Note: the PDK is modified. The flow below ran on ASAP7 with modified .lib files, in which the cells' delays, pin capacitances and power were randomly rescaled. The results are therefore not those of the original ASAP7. The other PDK files (.lef, .gds, wire RC) are unchanged.

[config.mk]
export PLATFORM = asap7
export DESIGN_NAME = booth_mul_arbiter_flat
export DESIGN_NICKNAME = d
export VERILOG_FILES = /design/src/rtl/booth_mul_arbiter_if.sv /design/src/rtl/booth_mul_arbiter.sv /design/src/flat_wrapper.sv
export SDC_FILE = /design/constraint.sdc
export NUM_CORES = 1
export LEC_CHECK = 0
export CORE_AREA = 1 1 60.1 60.3
export CORNER = TC
export CTS_BUF_LIST = BUFx8_ASAP7_75t_R
export CTS_CLUSTER_SIZE = 24
export DETAILED_ROUTE_END_ITERATION = 6
export DIE_AREA = 0 0 61.1 61.3
export DONT_BUFFER_PORTS = 1
export GPL_ROUTABILITY_DRIVEN = 0
export MAX_ROUTING_LAYER = M5
export SLEW_MARGIN = 15
export SYNTH_ARGS = -nofsm -noshare
export SYNTH_HDL_FRONTEND = slang
export SYNTH_SLANG_ARGS = --single-unit
export TC_NLDM_LIB_FILES = /design/modified/asap7sc7p5t_AO_RVT_TT_nldm_211120.lib /design/modified/asap7sc7p5t_INVBUF_RVT_TT_nldm_220122.lib /design/modified/asap7sc7p5t_OA_RVT_TT_nldm_211120.lib /design/modified/asap7sc7p5t_SIMPLE_RVT_TT_nldm_211120.lib /design/modified/asap7sc7p5t_SEQ_RVT_TT_nldm_220123.lib
[constraint.sdc]
# times in ps, capacitances in fF
create_clock -name clk -period 4280 [get_ports clk]
set_input_delay 642 -clock clk [delete_from_list [all_inputs] [get_ports clk]]
set_output_delay 642 -clock clk [all_outputs]
set_load 5 [all_outputs]
[src/rtl/booth_mul_arbiter_if.sv]
// Bundle of requester, response and multiplier-side signals for booth_mul_arbiter.
// slave is the arbiter's view; master is the environment (requesters plus multiplier).
interface booth_mul_arbiter_if #(
  parameter int N     = 4,
  parameter int WIDTH = 128
);
  localparam int IDW = $clog2(N);

  logic [N-1:0]       req_valid;
  logic [N*WIDTH-1:0] req_a;
  logic [N*WIDTH-1:0] req_b;
  logic [N-1:0]       req_ready;
  logic               resp_valid;
  logic [IDW-1:0]     resp_id;
  logic [2*WIDTH-1:0] resp_ab;
  logic               resp_err;
  logic               busy;
  logic               mul_reset;
  logic               mul_enable;
  logic [WIDTH-1:0]   mul_a;
  logic [WIDTH-1:0]   mul_b;
  logic [2*WIDTH-1:0] mul_ab;
  logic               mul_done;

  modport slave (
    input  req_valid, req_a, req_b, mul_ab, mul_done,
    output req_ready, resp_valid, resp_id, resp_ab, resp_err, busy,
           mul_reset, mul_enable, mul_a, mul_b
  );

  modport master (
    output req_valid, req_a, req_b, mul_ab, mul_done,
    input  req_ready, resp_valid, resp_id, resp_ab, resp_err, busy,
           mul_reset, mul_enable, mul_a, mul_b
  );
endinterface

[src/rtl/booth_mul_arbiter.sv]
// Round-robin arbiter sharing one Booth multiplier among N requesters:
// grant, pulse multiplier reset, run until done or timeout, return the product.
module booth_mul_arbiter #(
  parameter int N       = 4,
  parameter int WIDTH   = 128,
  parameter int TIMEOUT = 1024
) (
  input  logic                clk,
  input  logic                reset,
  booth_mul_arbiter_if.slave  bus
);
  localparam int IDW = $clog2(N);
  localparam int CW  = (TIMEOUT > 1) ? $clog2(TIMEOUT) : 1;
  localparam logic [CW-1:0] CNT_LAST = CW'((TIMEOUT > 0) ? TIMEOUT - 1 : 0);
  localparam bit TO_EN = (TIMEOUT > 0);

  typedef enum logic [1:0] {S_IDLE, S_CLEAR, S_RUN, S_RESP} state_t;

  state_t             r_state;
  logic [IDW-1:0]     r_ptr;
  logic [IDW-1:0]     r_sel;
  logic [IDW-1:0]     r_resp_id;
  logic [WIDTH-1:0]   r_mul_a;
  logic [WIDTH-1:0]   r_mul_b;
  logic [2*WIDTH-1:0] r_resp_ab;
  logic               r_resp_err;
  logic [CW-1:0]      r_cnt;

  logic [WIDTH-1:0]   w_a [N];
  logic [WIDTH-1:0]   w_b [N];
  logic               w_found;
  logic [IDW-1:0]     w_win;
  logic [IDW-1:0]     w_idx;
  logic [IDW:0]       w_sum;
  logic [IDW-1:0]     w_ptr_next;
  logic               w_timeout;

  for (genvar gi = 0; gi < N; gi++) begin : g_slice
    assign w_a[gi] = bus.req_a[gi*WIDTH +: WIDTH];
    assign w_b[gi] = bus.req_b[gi*WIDTH +: WIDTH];
  end

  // Scan from the pointer upward, wrapping without a modulo operator.
  always_comb begin
    w_found = 1'b0;
    w_win   = '0;
    w_sum   = '0;
    w_idx   = '0;
    for (int k = 0; k < N; k++) begin
      w_sum = {1'b0, r_ptr} + (IDW+1)'(k);
      w_idx = (w_sum >= (IDW+1)'(N)) ? IDW'(w_sum - (IDW+1)'(N)) : IDW'(w_sum);
      if (!w_found && bus.req_valid[w_idx]) begin
        w_found = 1'b1;
        w_win   = w_idx;
      end
    end
  end

  assign w_ptr_next = (w_win == IDW'(N - 1)) ? '0 : w_win + 1'b1;
  assign w_timeout  = TO_EN && (r_cnt == CNT_LAST);

  always_ff @(posedge clk or posedge reset) begin
    if (reset) begin
      r_state    <= S_IDLE;
      r_ptr      <= '0;
      r_sel      <= '0;
      r_resp_id  <= '0;
      r_mul_a    <= '0;
      r_mul_b    <= '0;
      r_resp_ab  <= '0;
      r_resp_err <= 1'b0;
      r_cnt      <= '0;
    end else begin
      case (r_state)
        S_IDLE: begin
          if (w_found) begin
            r_mul_a <= w_a[w_win];
            r_mul_b <= w_b[w_win];
            r_sel   <= w_win;
            r_ptr   <= w_ptr_next;
            r_state <= S_CLEAR;
          end
        end
        S_CLEAR: begin
          r_cnt   <= '0;
          r_state <= S_RUN;
        end
        S_RUN: begin
          r_cnt <= r_cnt + 1'b1;
          // A done arriving on the timeout cycle still counts as success.
          if (bus.mul_done) begin
            r_resp_ab  <= bus.mul_ab;
            r_resp_err <= 1'b0;
            r_resp_id  <= r_sel;
            r_state    <= S_RESP;
          end else if (w_timeout) begin
            r_resp_ab  <= '0;
            r_resp_err <= 1'b1;
            r_resp_id  <= r_sel;
            r_state    <= S_RESP;
          end
        end
        S_RESP: begin
          r_state <= S_IDLE;
        end
        default: r_state <= S_IDLE;
      endcase
    end
  end

  assign bus.req_ready  = (r_state == S_IDLE && w_found && !reset) ? (N'(1) << w_win) : '0;
  assign bus.resp_valid = (r_state == S_RESP);
  assign bus.resp_id    = r_resp_id;
  assign bus.resp_ab    = r_resp_ab;
  assign bus.resp_err   = r_resp_err;
  assign bus.busy       = (r_state != S_IDLE);
  assign bus.mul_reset  = reset | (r_state == S_CLEAR);
  assign bus.mul_enable = (r_state == S_RUN);
  assign bus.mul_a      = r_mul_a;
  assign bus.mul_b      = r_mul_b;
endmodule

[src/flat_wrapper.sv]
// flat-port wrapper written by rule: the top's interface ports become plain ports
module booth_mul_arbiter_flat 
#(
  parameter int N       = 4,
  parameter int WIDTH   = 128,
  parameter int TIMEOUT = 1024
)
  (clk, reset, bus_req_valid, bus_req_a, bus_req_b, bus_mul_ab, bus_mul_done, bus_req_ready, bus_resp_valid, bus_resp_id, bus_resp_ab, bus_resp_err, bus_busy, bus_mul_reset, bus_mul_enable, bus_mul_a, bus_mul_b);
  booth_mul_arbiter_if #(.N(N), .WIDTH(WIDTH)) bus_i ();
  input  logic clk;
  input  logic reset;
  input wire logic [$bits(bus_i.req_valid)-1:0] bus_req_valid;
  input wire logic [$bits(bus_i.req_a)-1:0] bus_req_a;
  input wire logic [$bits(bus_i.req_b)-1:0] bus_req_b;
  input wire logic [$bits(bus_i.mul_ab)-1:0] bus_mul_ab;
  input wire logic [$bits(bus_i.mul_done)-1:0] bus_mul_done;
  output wire logic [$bits(bus_i.req_ready)-1:0] bus_req_ready;
  output wire logic [$bits(bus_i.resp_valid)-1:0] bus_resp_valid;
  output wire logic [$bits(bus_i.resp_id)-1:0] bus_resp_id;
  output wire logic [$bits(bus_i.resp_ab)-1:0] bus_resp_ab;
  output wire logic [$bits(bus_i.resp_err)-1:0] bus_resp_err;
  output wire logic [$bits(bus_i.busy)-1:0] bus_busy;
  output wire logic [$bits(bus_i.mul_reset)-1:0] bus_mul_reset;
  output wire logic [$bits(bus_i.mul_enable)-1:0] bus_mul_enable;
  output wire logic [$bits(bus_i.mul_a)-1:0] bus_mul_a;
  output wire logic [$bits(bus_i.mul_b)-1:0] bus_mul_b;
  assign bus_i.req_valid = bus_req_valid;
  assign bus_i.req_a = bus_req_a;
  assign bus_i.req_b = bus_req_b;
  assign bus_i.mul_ab = bus_mul_ab;
  assign bus_i.mul_done = bus_mul_done;
  assign bus_req_ready = bus_i.req_ready;
  assign bus_resp_valid = bus_i.resp_valid;
  assign bus_resp_id = bus_i.resp_id;
  assign bus_resp_ab = bus_i.resp_ab;
  assign bus_resp_err = bus_i.resp_err;
  assign bus_busy = bus_i.busy;
  assign bus_mul_reset = bus_i.mul_reset;
  assign bus_mul_enable = bus_i.mul_enable;
  assign bus_mul_a = bus_i.mul_a;
  assign bus_mul_b = bus_i.mul_b;
  booth_mul_arbiter #(.N(N), .WIDTH(WIDTH), .TIMEOUT(TIMEOUT)) u_core (.clk(clk), .reset(reset), .bus(bus_i));
endmodule
[asap7_excerpts/config.mk]
# From asap7/config.mk (excerpt)
# A value set with ?= is a default, which the design's own settings replace.
export DONT_USE_CELLS          = *x1p*_ASAP7* *xp*_ASAP7*
export DONT_USE_CELLS          += SDF* ICG*
export PLACE_DENSITY ?= 0.60
export MIN_ROUTING_LAYER       ?= M2
export MIN_CLK_ROUTING_LAYER   ?= M4
export MAX_ROUTING_LAYER       ?= M7
[asap7_excerpts/tech.lef]
# From asap7/lef/asap7_tech_1x_201209.lef (excerpt)
LAYER M2
  TYPE ROUTING ;
  DIRECTION HORIZONTAL ;
  WIDTH 0.018 ;
  PITCH 0.045 0.036 ;
END M2
LAYER M3
  TYPE ROUTING ;
  DIRECTION VERTICAL ;
  PITCH 0.036 ;
  WIDTH 0.018 ;
END M3
LAYER M4
  TYPE ROUTING ;
  DIRECTION HORIZONTAL ;
  PITCH 0.048 ;
  WIDTH 0.024 ;
END M4
LAYER M5
  TYPE ROUTING ;
  DIRECTION VERTICAL ;
  PITCH 0.048 ;
  WIDTH 0.024 ;
END M5
LAYER M6
  TYPE ROUTING ;
  DIRECTION HORIZONTAL ;
  PITCH 0.064 ;
  WIDTH 0.032 ;
END M6
LAYER M7
  TYPE ROUTING ;
  DIRECTION VERTICAL ;
  PITCH 0.064 ;
  WIDTH 0.032 ;
  TYPE ROUTING ;
  DIRECTION VERTICAL ;
END M7
# From asap7/lef/asap7sc7p5t_28_R_1x_220121a.lef (excerpt)
SITE asap7sc7p5t
  CLASS CORE ;
  SIZE 0.054 BY 0.270 ;
END asap7sc7p5t
[asap7_excerpts/setRC.tcl]
# From asap7/setRC.tcl (excerpt)
# Resistance in kohm and capacitance in fF, per um of wire. Final timing uses extracted values instead.
set_layer_rc -layer M2 -resistance 4.62311E-02 -capacitance 1.84542E-01
set_layer_rc -layer M3 -resistance 3.63251E-02 -capacitance 1.53955E-01
set_layer_rc -layer M4 -resistance 2.03083E-02 -capacitance 1.89434E-01
set_layer_rc -layer M5 -resistance 1.93005E-02 -capacitance 1.71593E-01
set_layer_rc -layer M6 -resistance 1.18619E-02 -capacitance 1.76146E-01
set_layer_rc -layer M7 -resistance 1.25311E-02 -capacitance 1.47030E-01
set_wire_rc -signal -resistance 3.23151E-02 -capacitance 1.73323E-01
set_wire_rc -clock -resistance 5.13971E-02 -capacitance 1.44549E-01
[asap7_excerpts/modified/cells.lib]
/* modified .lib (not the original values) */
/* An excerpt, not the whole library; the values are the modified ones that the flow read. Cells:
   for some kinds of gate, the type with the most total area after synthesis. It also covers part of
   the worst setup path after synthesis. Delay tables are given for some arcs of that path, cut to
   the rows and columns near its slews and loads. Further tables are examples, with their first few
   index points only. Units and nominal conditions, the same in each file, are given once.
   Everything else is left out. */
/* /design/modified/asap7sc7p5t_AO_RVT_TT_nldm_211120.lib (modified) */
library (asap7sc7p5t_AO_RVT_TT_nldm_211120) {
  delay_model : table_lookup;
  capacitive_load_unit (1,ff);
  leakage_power_unit : "1pW";
  time_unit : "1ps";
  voltage_unit : "1V";
  nom_voltage : 0.7;
  lu_table_template (delay_template_7x7_x1) {
    variable_1 : input_net_transition;
    variable_2 : total_output_net_capacitance;
  }
  cell (AO32x1_ASAP7_75t_R) {
    area : 0.11664;
    leakage_power () {
      value : 78.5057;
    }
    pin (Y) {
      direction : output;
      function : "(A1 * A2 * A3) + (B1 * B2)";
      max_capacitance : 46.08;
      timing () {
        related_pin : "A1";
        timing_sense : positive_unate;
        timing_type : combinational;
        cell_rise (delay_template_7x7_x1) {
          index_1 ("5, 10");
          index_2 ("0.72, 1.44, 2.88");
          values ( \
            "18.1024, 21.1047, 26.365", \
            "19.1603, 22.2066, 27.4649" \
          );
        }
      }
    }
    pin (A1) {
      direction : input;
      capacitance : 0.447135;
      rise_capacitance : 0.443675;
      fall_capacitance : 0.447135;
    }
    pin (A2) {
      direction : input;
      capacitance : 0.371016;
      rise_capacitance : 0.371016;
      fall_capacitance : 0.367732;
    }
    pin (A3) {
      direction : input;
      capacitance : 0.414141;
      rise_capacitance : 0.414141;
      fall_capacitance : 0.410335;
    }
    pin (B1) {
      direction : input;
      capacitance : 0.394315;
      rise_capacitance : 0.394315;
      fall_capacitance : 0.394303;
    }
    pin (B2) {
      direction : input;
      capacitance : 0.357008;
      rise_capacitance : 0.357008;
      fall_capacitance : 0.351972;
    }
  }
}
/* /design/modified/asap7sc7p5t_INVBUF_RVT_TT_nldm_220122.lib (modified) */
library (asap7sc7p5t_INVBUF_RVT_TT_nldm_211120) {
  lu_table_template (delay_template_7x7_x1) {
    variable_1 : input_net_transition;
    variable_2 : total_output_net_capacitance;
  }
  power_lut_template (power_template_7x7_x1) {
    variable_1 : input_transition_time;
    variable_2 : total_output_net_capacitance;
  }
  cell (BUFx2_ASAP7_75t_R) {
    area : 0.0729;
    leakage_power () {
      value : 61.3917;
    }
    pin (Y) {
      direction : output;
      function : "A";
      max_capacitance : 92.16;
      timing () {
        related_pin : "A";
        timing_sense : positive_unate;
        timing_type : combinational;
        cell_rise (delay_template_7x7_x1) {
          index_1 ("5, 10, 20");
          index_2 ("1.44, 2.88, 5.76");
          values ( \
            "12.1688, 14.5512, 18.8445", \
            "13.4461, 15.7785, 20.1504", \
            "15.7675, 18.1156, 22.3899" \
          );
        }
      }
      internal_power () {
        related_pin : "A";
        rise_power (power_template_7x7_x1) {
          index_1 ("5, 10, 20");
          index_2 ("1.44, 2.88, 5.76");
          values ( \
            "0.215503, 0.225809, 0.235115", \
            "0.210984, 0.220434, 0.230972", \
            "0.201576, 0.207608, 0.214375" \
          );
        }
      }
    }
    pin (A) {
      direction : input;
      capacitance : 0.406052;
      rise_capacitance : 0.406052;
      fall_capacitance : 0.406015;
    }
  }
  cell (INVx1_ASAP7_75t_R) {
    area : 0.04374;
    leakage_power () {
      value : 27.6258;
    }
    pin (Y) {
      direction : output;
      function : "!A";
      max_capacitance : 46.08;
      timing () {
        related_pin : "A";
        timing_sense : negative_unate;
        timing_type : combinational;
        cell_rise (delay_template_7x7_x1) {
          index_1 ("5, 10");
          index_2 ("11.52, 23.04, 46.08");
          values ( \
            "42.7343, 81.7733, 159.823", \
            "44.2397, 83.2256, 161.272" \
          );
        }
      }
    }
    pin (A) {
      direction : input;
      capacitance : 0.607529;
      rise_capacitance : 0.607529;
      fall_capacitance : 0.607254;
    }
  }
}
/* /design/modified/asap7sc7p5t_OA_RVT_TT_nldm_211120.lib (modified) */
library (asap7sc7p5t_OA_RVT_TT_nldm_211120) {
  lu_table_template (delay_template_7x7_x1) {
    variable_1 : input_net_transition;
    variable_2 : total_output_net_capacitance;
  }
  power_lut_template (power_template_7x7_x1) {
    variable_1 : input_transition_time;
    variable_2 : total_output_net_capacitance;
  }
  cell (OA211x2_ASAP7_75t_R) {
    area : 0.11664;
    leakage_power () {
      value : 68.1318;
    }
    pin (Y) {
      direction : output;
      function : "(A1 * B * C) + (A2 * B * C)";
      max_capacitance : 92.16;
      timing () {
        related_pin : "A1";
        timing_sense : positive_unate;
        timing_type : combinational;
        cell_rise (delay_template_7x7_x1) {
          index_1 ("5, 10, 20");
          index_2 ("1.44, 2.88, 5.76");
          values ( \
            "21.6208, 25.0617, 30.8065", \
            "22.7789, 26.224, 31.9621", \
            "25.3226, 28.7553, 34.4764" \
          );
        }
      }
      internal_power () {
        related_pin : "C";
        when : "(!A1 * A2 * B)";
        rise_power (power_template_7x7_x1) {
          index_1 ("5, 10");
          index_2 ("1.44, 2.88, 5.76");
          values ( \
            "0.211643, 0.218595, 0.227477", \
            "0.209426, 0.216535, 0.226027" \
          );
        }
      }
    }
    pin (A1) {
      direction : input;
      capacitance : 0.405116;
      rise_capacitance : 0.400992;
      fall_capacitance : 0.405116;
    }
    pin (A2) {
      direction : input;
      capacitance : 0.429034;
      rise_capacitance : 0.42882;
      fall_capacitance : 0.429034;
    }
    pin (B) {
      direction : input;
      capacitance : 0.326864;
      rise_capacitance : 0.326864;
      fall_capacitance : 0.321666;
    }
    pin (C) {
      direction : input;
      capacitance : 0.335697;
      rise_capacitance : 0.335697;
      fall_capacitance : 0.32856;
    }
  }
}
/* /design/modified/asap7sc7p5t_SIMPLE_RVT_TT_nldm_211120.lib (modified) */
library (asap7sc7p5t_SIMPLE_RVT_TT_nldm_211120) {
  lu_table_template (delay_template_7x7_x1) {
    variable_1 : input_net_transition;
    variable_2 : total_output_net_capacitance;
  }
  cell (AND3x1_ASAP7_75t_R) {
    area : 0.08748;
    leakage_power () {
      value : 44.3344;
    }
    pin (Y) {
      direction : output;
      function : "(A * B * C)";
      max_capacitance : 46.08;
    }
    pin (A) {
      direction : input;
      capacitance : 0.678218;
      rise_capacitance : 0.677467;
      fall_capacitance : 0.678218;
    }
    pin (B) {
      direction : input;
      capacitance : 0.635967;
      rise_capacitance : 0.635967;
      fall_capacitance : 0.622266;
    }
    pin (C) {
      direction : input;
      capacitance : 0.635133;
      rise_capacitance : 0.635133;
      fall_capacitance : 0.620169;
    }
  }
  cell (AND4x1_ASAP7_75t_R) {
    area : 0.10206;
    pin (Y) {
      direction : output;
      function : "(A * B * C * D)";
      max_capacitance : 46.08;
      timing () {
        related_pin : "A";
        timing_sense : positive_unate;
        timing_type : combinational;
        cell_rise (delay_template_7x7_x1) {
          index_1 ("160, 320");
          index_2 ("2.88, 5.76");
          values ( \
            "82.1428, 97.9994", \
            "101.86, 117.74" \
          );
        }
      }
    }
    pin (A) {
      direction : input;
      capacitance : 0.683813;
      rise_capacitance : 0.682482;
      fall_capacitance : 0.683813;
    }
    pin (B) {
      direction : input;
      capacitance : 0.635399;
      rise_capacitance : 0.635399;
      fall_capacitance : 0.622344;
    }
    pin (C) {
      direction : input;
      capacitance : 0.6317;
      rise_capacitance : 0.6317;
      fall_capacitance : 0.616503;
    }
    pin (D) {
      direction : input;
      capacitance : 0.652946;
      rise_capacitance : 0.652946;
      fall_capacitance : 0.638022;
    }
  }
  cell (NAND2x1_ASAP7_75t_R) {
    area : 0.08748;
    leakage_power () {
      value : 40.1436;
    }
    pin (Y) {
      direction : output;
      function : "(!A) + (!B)";
      max_capacitance : 46.08;
      timing () {
        related_pin : "A";
        timing_sense : negative_unate;
        timing_type : combinational;
        cell_rise (delay_template_7x7_x1) {
          index_1 ("5, 10, 20");
          index_2 ("0.72, 1.44");
          values ( \
            "9.54693, 12.274", \
            "11.1251, 13.9417", \
            "14.4906, 17.2541" \
          );
        }
      }
    }
    pin (A) {
      direction : input;
      capacitance : 1.11891;
      rise_capacitance : 1.11891;
      fall_capacitance : 1.07799;
    }
    pin (B) {
      direction : input;
      capacitance : 1.11907;
      rise_capacitance : 1.11739;
      fall_capacitance : 1.11907;
    }
  }
  cell (NOR2x1_ASAP7_75t_R) {
    area : 0.08748;
    leakage_power () {
      value : 66.4709;
    }
    pin (Y) {
      direction : output;
      function : "(!A * !B)";
      max_capacitance : 46.08;
      timing () {
        related_pin : "A";
        timing_sense : negative_unate;
        timing_type : combinational;
        cell_rise (delay_template_7x7_x1) {
          index_1 ("5, 10");
          index_2 ("0.72, 1.44, 2.88");
          values ( \
            "7.97669, 10.388, 15.1384", \
            "9.26898, 11.6994, 16.4744" \
          );
        }
      }
    }
    pin (A) {
      direction : input;
      capacitance : 1.13154;
      rise_capacitance : 1.08903;
      fall_capacitance : 1.13154;
    }
    pin (B) {
      direction : input;
      capacitance : 1.14941;
      rise_capacitance : 1.14941;
      fall_capacitance : 1.14662;
    }
  }
  cell (OR4x1_ASAP7_75t_R) {
    area : 0.10206;
    leakage_power () {
      value : 53.2961;
    }
    pin (Y) {
      direction : output;
      function : "(A) + (B) + (C) + (D)";
      max_capacitance : 46.08;
      timing () {
        related_pin : "A";
        timing_sense : positive_unate;
        timing_type : combinational;
        cell_rise (delay_template_7x7_x1) {
          index_1 ("5, 10, 20");
          index_2 ("0.72, 1.44, 2.88");
          values ( \
            "13.3615, 16.3966, 22.1613", \
            "15.0395, 18.0602, 23.8303", \
            "17.9252, 20.9477, 26.7253" \
          );
        }
      }
    }
    pin (A) {
      direction : input;
      capacitance : 0.51271;
      rise_capacitance : 0.51271;
      fall_capacitance : 0.509548;
    }
    pin (B) {
      direction : input;
      capacitance : 0.474595;
      rise_capacitance : 0.465324;
      fall_capacitance : 0.474595;
    }
    pin (C) {
      direction : input;
      capacitance : 0.471088;
      rise_capacitance : 0.461845;
      fall_capacitance : 0.471088;
    }
    pin (D) {
      direction : input;
      capacitance : 0.48782;
      rise_capacitance : 0.477121;
      fall_capacitance : 0.48782;
    }
  }
  cell (TIEHIx1_ASAP7_75t_R) {
    area : 0.04374;
    leakage_power () {
      value : 0.73654;
    }
    pin (H) {
      direction : output;
      function : "1";
    }
  }
  cell (XNOR2x2_ASAP7_75t_R) {
    area : 0.16038;
    leakage_power () {
      value : 175.037;
    }
    pin (Y) {
      direction : output;
      function : "(A * B) + (!A * !B)";
      max_capacitance : 92.16;
      timing () {
        related_pin : "A";
        timing_sense : positive_unate;
        timing_type : combinational;
        when : "B";
        cell_rise (delay_template_7x7_x1) {
          index_1 ("5, 10");
          index_2 ("1.44, 2.88");
          values ( \
            "20.78, 24.287", \
            "21.8756, 25.3821" \
          );
        }
      }
    }
    pin (A) {
      direction : input;
      capacitance : 0.768397;
      rise_capacitance : 0.76503;
      fall_capacitance : 0.768397;
    }
    pin (B) {
      direction : input;
      capacitance : 0.742875;
      rise_capacitance : 0.742875;
      fall_capacitance : 0.660258;
    }
  }
}
/* /design/modified/asap7sc7p5t_SEQ_RVT_TT_nldm_220123.lib (modified) */
library (asap7sc7p5t_SEQ_RVT_TT_nldm_220123) {
  lu_table_template (delay_template_7x7) {
    variable_1 : input_net_transition;
    variable_2 : total_output_net_capacitance;
  }
  power_lut_template (passive_power_template_7x1) {
    variable_1 : input_transition_time;
  }
  cell (DFFASRHQNx1_ASAP7_75t_R) {
    area : 0.37908;
    leakage_power () {
      value : 230.844;
    }
    pin (QN) {
      direction : output;
      function : "IQN";
      max_capacitance : 46.08;
      timing () {
        related_pin : "CLK";
        timing_sense : non_unate;
        timing_type : rising_edge;
        cell_rise (delay_template_7x7) {
          index_1 ("5, 10");
          index_2 ("0.72, 1.44");
          values ( \
            "36.9259, 40.6603", \
            "38.1677, 41.9008" \
          );
        }
      }
    }
    pin (CLK) {
      direction : input;
      capacitance : 0.384206;
      rise_capacitance : 0.384206;
      fall_capacitance : 0.38271;
      internal_power () {
        when : "(!D * !RESETN * !SETN * !QN)";
        rise_power (passive_power_template_7x1) {
          index_1 ("5, 10");
          values ( \
            "0.224292, 0.221851" \
          );
        }
      }
    }
    pin (D) {
      direction : input;
      capacitance : 0.466194;
      rise_capacitance : 0.466194;
      fall_capacitance : 0.463767;
    }
    pin (RESETN) {
      direction : input;
      capacitance : 0.614026;
      rise_capacitance : 0.614026;
      fall_capacitance : 0.611979;
    }
    pin (SETN) {
      direction : input;
      capacitance : 0.895944;
      rise_capacitance : 0.894109;
      fall_capacitance : 0.895944;
    }
    ff (IQN,IQNN) {
      clear : "!SETN";
      clocked_on : "CLK";
      next_state : "!D";
      preset : "!RESETN";
    }
  }
}
The following results are with the modified .lib, not the original.
## The excerpt's cells in the synthesized netlist

Instances and area:

| cell type | count | total area (µm²) |
|---|---|---|
| DFFASRHQNx1 | 531 | 201.291 |
| OA211x2 | 1,028 | 119.906 |
| BUFx2 | 756 | 55.112 |
| AO32x1 | 257 | 29.976 |
| OR4x1 | 262 | 26.740 |
| INVx1 | 538 | 23.532 |
| NAND2x1 | 265 | 23.182 |
| NOR2x1 | 8 | 0.700 |
| AND3x1 | 7 | 0.612 |
| XNOR2x2 | 2 | 0.321 |
| AND4x1 | 2 | 0.204 |
| TIEHIx1 | 1 | 0.044 |
| types not in the excerpt (16) | 550 | 50.359 |
| all cells | 4,207 | 531.980 |

## Worst setup path after synthesis, arc by arc

No wires, ideal clock.

| launch | value |
|---|---|
| path type | in2out |
| input arrival | 642.0 ps |

Arcs:

| cell type | timing arc | edges | input slew (ps) | fanout | load (fF) | arc delay (ps) | arrival at the output (ps) |
|---|---|---|---|---|---|---|---|
| INVx1 | A->Y | fall->rise | 0.0 | 533 | 327.41 | 1,111.5 | 1,753.5 |
| AND4x1 | A->Y | rise->rise | 2,448.4 | 1 | 5.00 | 376.1 | 2,129.5 |

| at the end point | value |
|---|---|
| data arrival time | 2,129.5 ps |
| data required time | 3,638.0 ps |
| setup slack | 1,508.5 ps |

The following results are with the modified .lib, not the original.
==> impl_metrics.env <==
export IMPL_outcome="finished, violations left"
export IMPL_violations="slew limit"
export IMPL_fin_crit_ps=1532
export IMPL_max_freq_mhz=652.9
export IMPL_grt_pass1_wl_mm=41.62
export IMPL_grt_max_degree=225
export IMPL_yosysMostFrequentCell="OA211x2"
export IMPL_slew_violations=86
export IMPL_fillers=13581
export IMPL_p_per_area_nw_per_um2=2048
export IMPL_final_cell_area_sq_um=527.3
export IMPL_wl_m3_mm=14.15
export IMPL_clock_skew_final_ps=7.429
export IMPL_synth_cell_types=28
export IMPL_crit_required_ps=3638
export IMPL_numCtsBuffers=87
export IMPL_reg2reg_slack_ps=3661
export IMPL_yosysTopAreaCell="DFFASRHQNx1"
export IMPL_htree_levels=3
export IMPL_wl_m4_mm=6.895
export IMPL_crit_chain="OR2x2, BUFx3, NAND2x2, OA21x2, AND4x1"
export IMPL_syn_area_sq_um=532.0
export IMPL_synthTopCellsByArea="DFFASRHQNx1, OA211x2, BUFx2, AO32x1, OR4x1"
export IMPL_syn_inst=4207
export IMPL_critPathMaxFanout=70
export IMPL_die_h_um=61.30
export IMPL_fp_dieArea_sq_um=3745
export IMPL_rsz0062_at_grt="false"
export IMPL_arrival_ps=890
export IMPL_clk_pin_slew_ps=11
export IMPL_rows=219
export IMPL_finalCritPeriodShare_pct=35.79
export IMPL_seqCellArea_sq_um=201.3
export IMPL_numPortBuffers=0
export IMPL_final_layout_size_suffix_gt1_share_pct=31.50
export IMPL_core_area_sq_um=3490
export IMPL_tightest_slew_ps=356.4
export IMPL_finalNetCount=5183
export IMPL_area_growth_pct=-0.8769
export IMPL_drcViolationCount=0
export IMPL_wl_per_cell_um=7.434
export IMPL_finalSetupTns_ps=0
export IMPL_ant_nets=0
export IMPL_cpMaxStageDelayCell="NAND2x2"
export IMPL_hold_viol=0
export IMPL_critPathLaunchType="input pin"
export IMPL_slowest_delay_ps=73
export IMPL_seq_area_frac_synth_pct=37.84
export IMPL_ys_ff_latch=531
export IMPL_worstSetupPathType="in2out"
export IMPL_cap_viol_max_count=0
export IMPL_clock_sinks=531
export IMPL_syn_area_per_cell_sq_um=0.1265
export IMPL_holdBufCountCts=0
export IMPL_multi_input_area_sq_um=228.9
export IMPL_m2_length_mm=9.870
export IMPL_routed_via_density=9.959
export IMPL_cp_end_kind="output pin"
export IMPL_start_util_pct=15.24
export IMPL_die_w_um=61.10
export IMPL_vdd_drop_max_v=0.0009048
export IMPL_grt_ovfl_total=0
export IMPL_yosysWarningCount=1
export IMPL_synth_flop_cell="DFFASRHQNx1"
export IMPL_clockBufferDepth=4
export IMPL_grt_pass1_vias=37475
export IMPL_synth_top_area_share_pct=37.84
export IMPL_grt_use_total_pct=13.44
export IMPL_ios=1810
export IMPL_power_leakage_uw=0.1904
export IMPL_cts_root_buf="BUFx8"
export IMPL_placement_cell_area_sq_um=503.8
export IMPL_finalSetupViolCount=0
export IMPL_drt_total_wl_mm=34.30
export IMPL_synth_top_cells_by_count="OA211x2, BUFx2, INVx1"
export IMPL_async_flop_share_pct=100.0
export IMPL_first_pass_iters=5
export IMPL_cts_resized=0
export IMPL_cts_tree="built"
export IMPL_antenna_cells=0
export IMPL_drt_iter0_markers=1990
export IMPL_maxSlewHeadroom_pct=-11.39
export IMPL_hp_class="reg2reg"
export IMPL_dp_hpwl_mm=28.85
export IMPL_post_cts_setup_buffers=0
export IMPL_vias=45951
export IMPL_clk_latency_ps=82
registers in the layout, indices dropped and copies added (netlist names):
signal	count
u_core.bus.resp_ab	256
u_core.bus.mul_a	128
u_core.bus.mul_b	128
u_core.r_cnt	10
u_core.bus.resp_id	2
u_core.r_ptr	2
u_core.r_sel	2
u_core.r_state	2
u_core.bus.resp_err	1
layout make-up:
cell class                      count  share of cell area, %
Timing Repair Buffer               74                  1.947
Clock buffer                      106                  3.517
Multi-Input combinational cell   2132                  43.41
Tie cell                          531                  4.405
Tap cell                          659                  3.644
Clock inverter                     42                 0.4258
Inverter                          539                  4.482
Sequential cell                   531                  38.17
path summary, 6_finish.rpt:
kind | start | endpoint | depth (start not counted)
hold / removal | u_core.bus.resp_err$_DFFE_PP0P_ | u_core.bus.resp_err$_DFFE_PP0P_ | 1
hold reg to reg | u_core.bus.resp_err$_DFFE_PP0P_ | u_core.bus.resp_err$_DFFE_PP0P_ | 1
max in group asynchronous | reset | u_core.bus.resp_ab[215]$_DFFE_PP0P_ | 5
setup / recovery | bus_req_valid[3] | bus_req_ready[2] | 5
min in group asynchronous | reset | u_core.bus.mul_b[107]$_DFFE_PP0P_ | 1
setup reg to reg | u_core.r_state[1]$_DFFE_PP0P_ | u_core.bus.mul_b[61]$_DFFE_PP0P_ | 9
worst max-delay path: cells and delay by family:
family | cells | cell delay [ps]
AOI/OAI and AO/OA | 1 | 38
buffers and inverters | 1 | 35
and+or+nand+nor | 3 | 166
cells in the final DEF, fill, tap and decap left out, drive strengths merged, types with 4 or more instances in the layout:
cell,n
AND3,7
OAI21,5
NOR2,8
DFFASRHQN,531
OR4,262
BUF,180
AOI21,4
INV,581
AO21,270
OA211,1028
AO32,257
OA21,5
TIEHI,531
NAND2,266
kinds of logic after synthesis:
family	Yosys count	synth area share, %
other cells	1	0.008222
compound gates	1575	33.09
buf+inv	1543	19.14
flops	531	37.84
simple gates	555	9.867
xor+xnor	2	0.06030
layer usage:
layer	GRT usage [%]	part of all wire [%]
M4	9.145	20
M3	18.25	41
M5	5.798	9.9
M6	-	0
M2	18.45	29
M7	-	0
where the power goes:
group | switching (uW) | total [uW] | leakage [uW] | internal, uW
clock | 56.6 | 163 | 0.0124 | 106
combinational | 414 | 658 | 0.103 | 244
sequential | 44.3 | 259 | 0.0753 | 215
metrics by stage:
step | power, uW | cells | util, % | hold WS [ps] | setup WS (ps)
floorplan | 940.9 | 4737 | - | 40.15 | 1508
global placement | 901.4 | 4455 | 14.41 | 43.16 | 2745
detailed placement | 910.5 | 4458 | 14.44 | 44.43 | 2747
CTS | 1075 | 4606 | 15.03 | 44.35 | 2747
global route | 1113 | 4614 | 15.11 | 46.15 | 2738
finish | 1080 | 4614 | 15.11 | 44.28 | 2748
No activity file was read; power rests on OpenSTA's default activity.
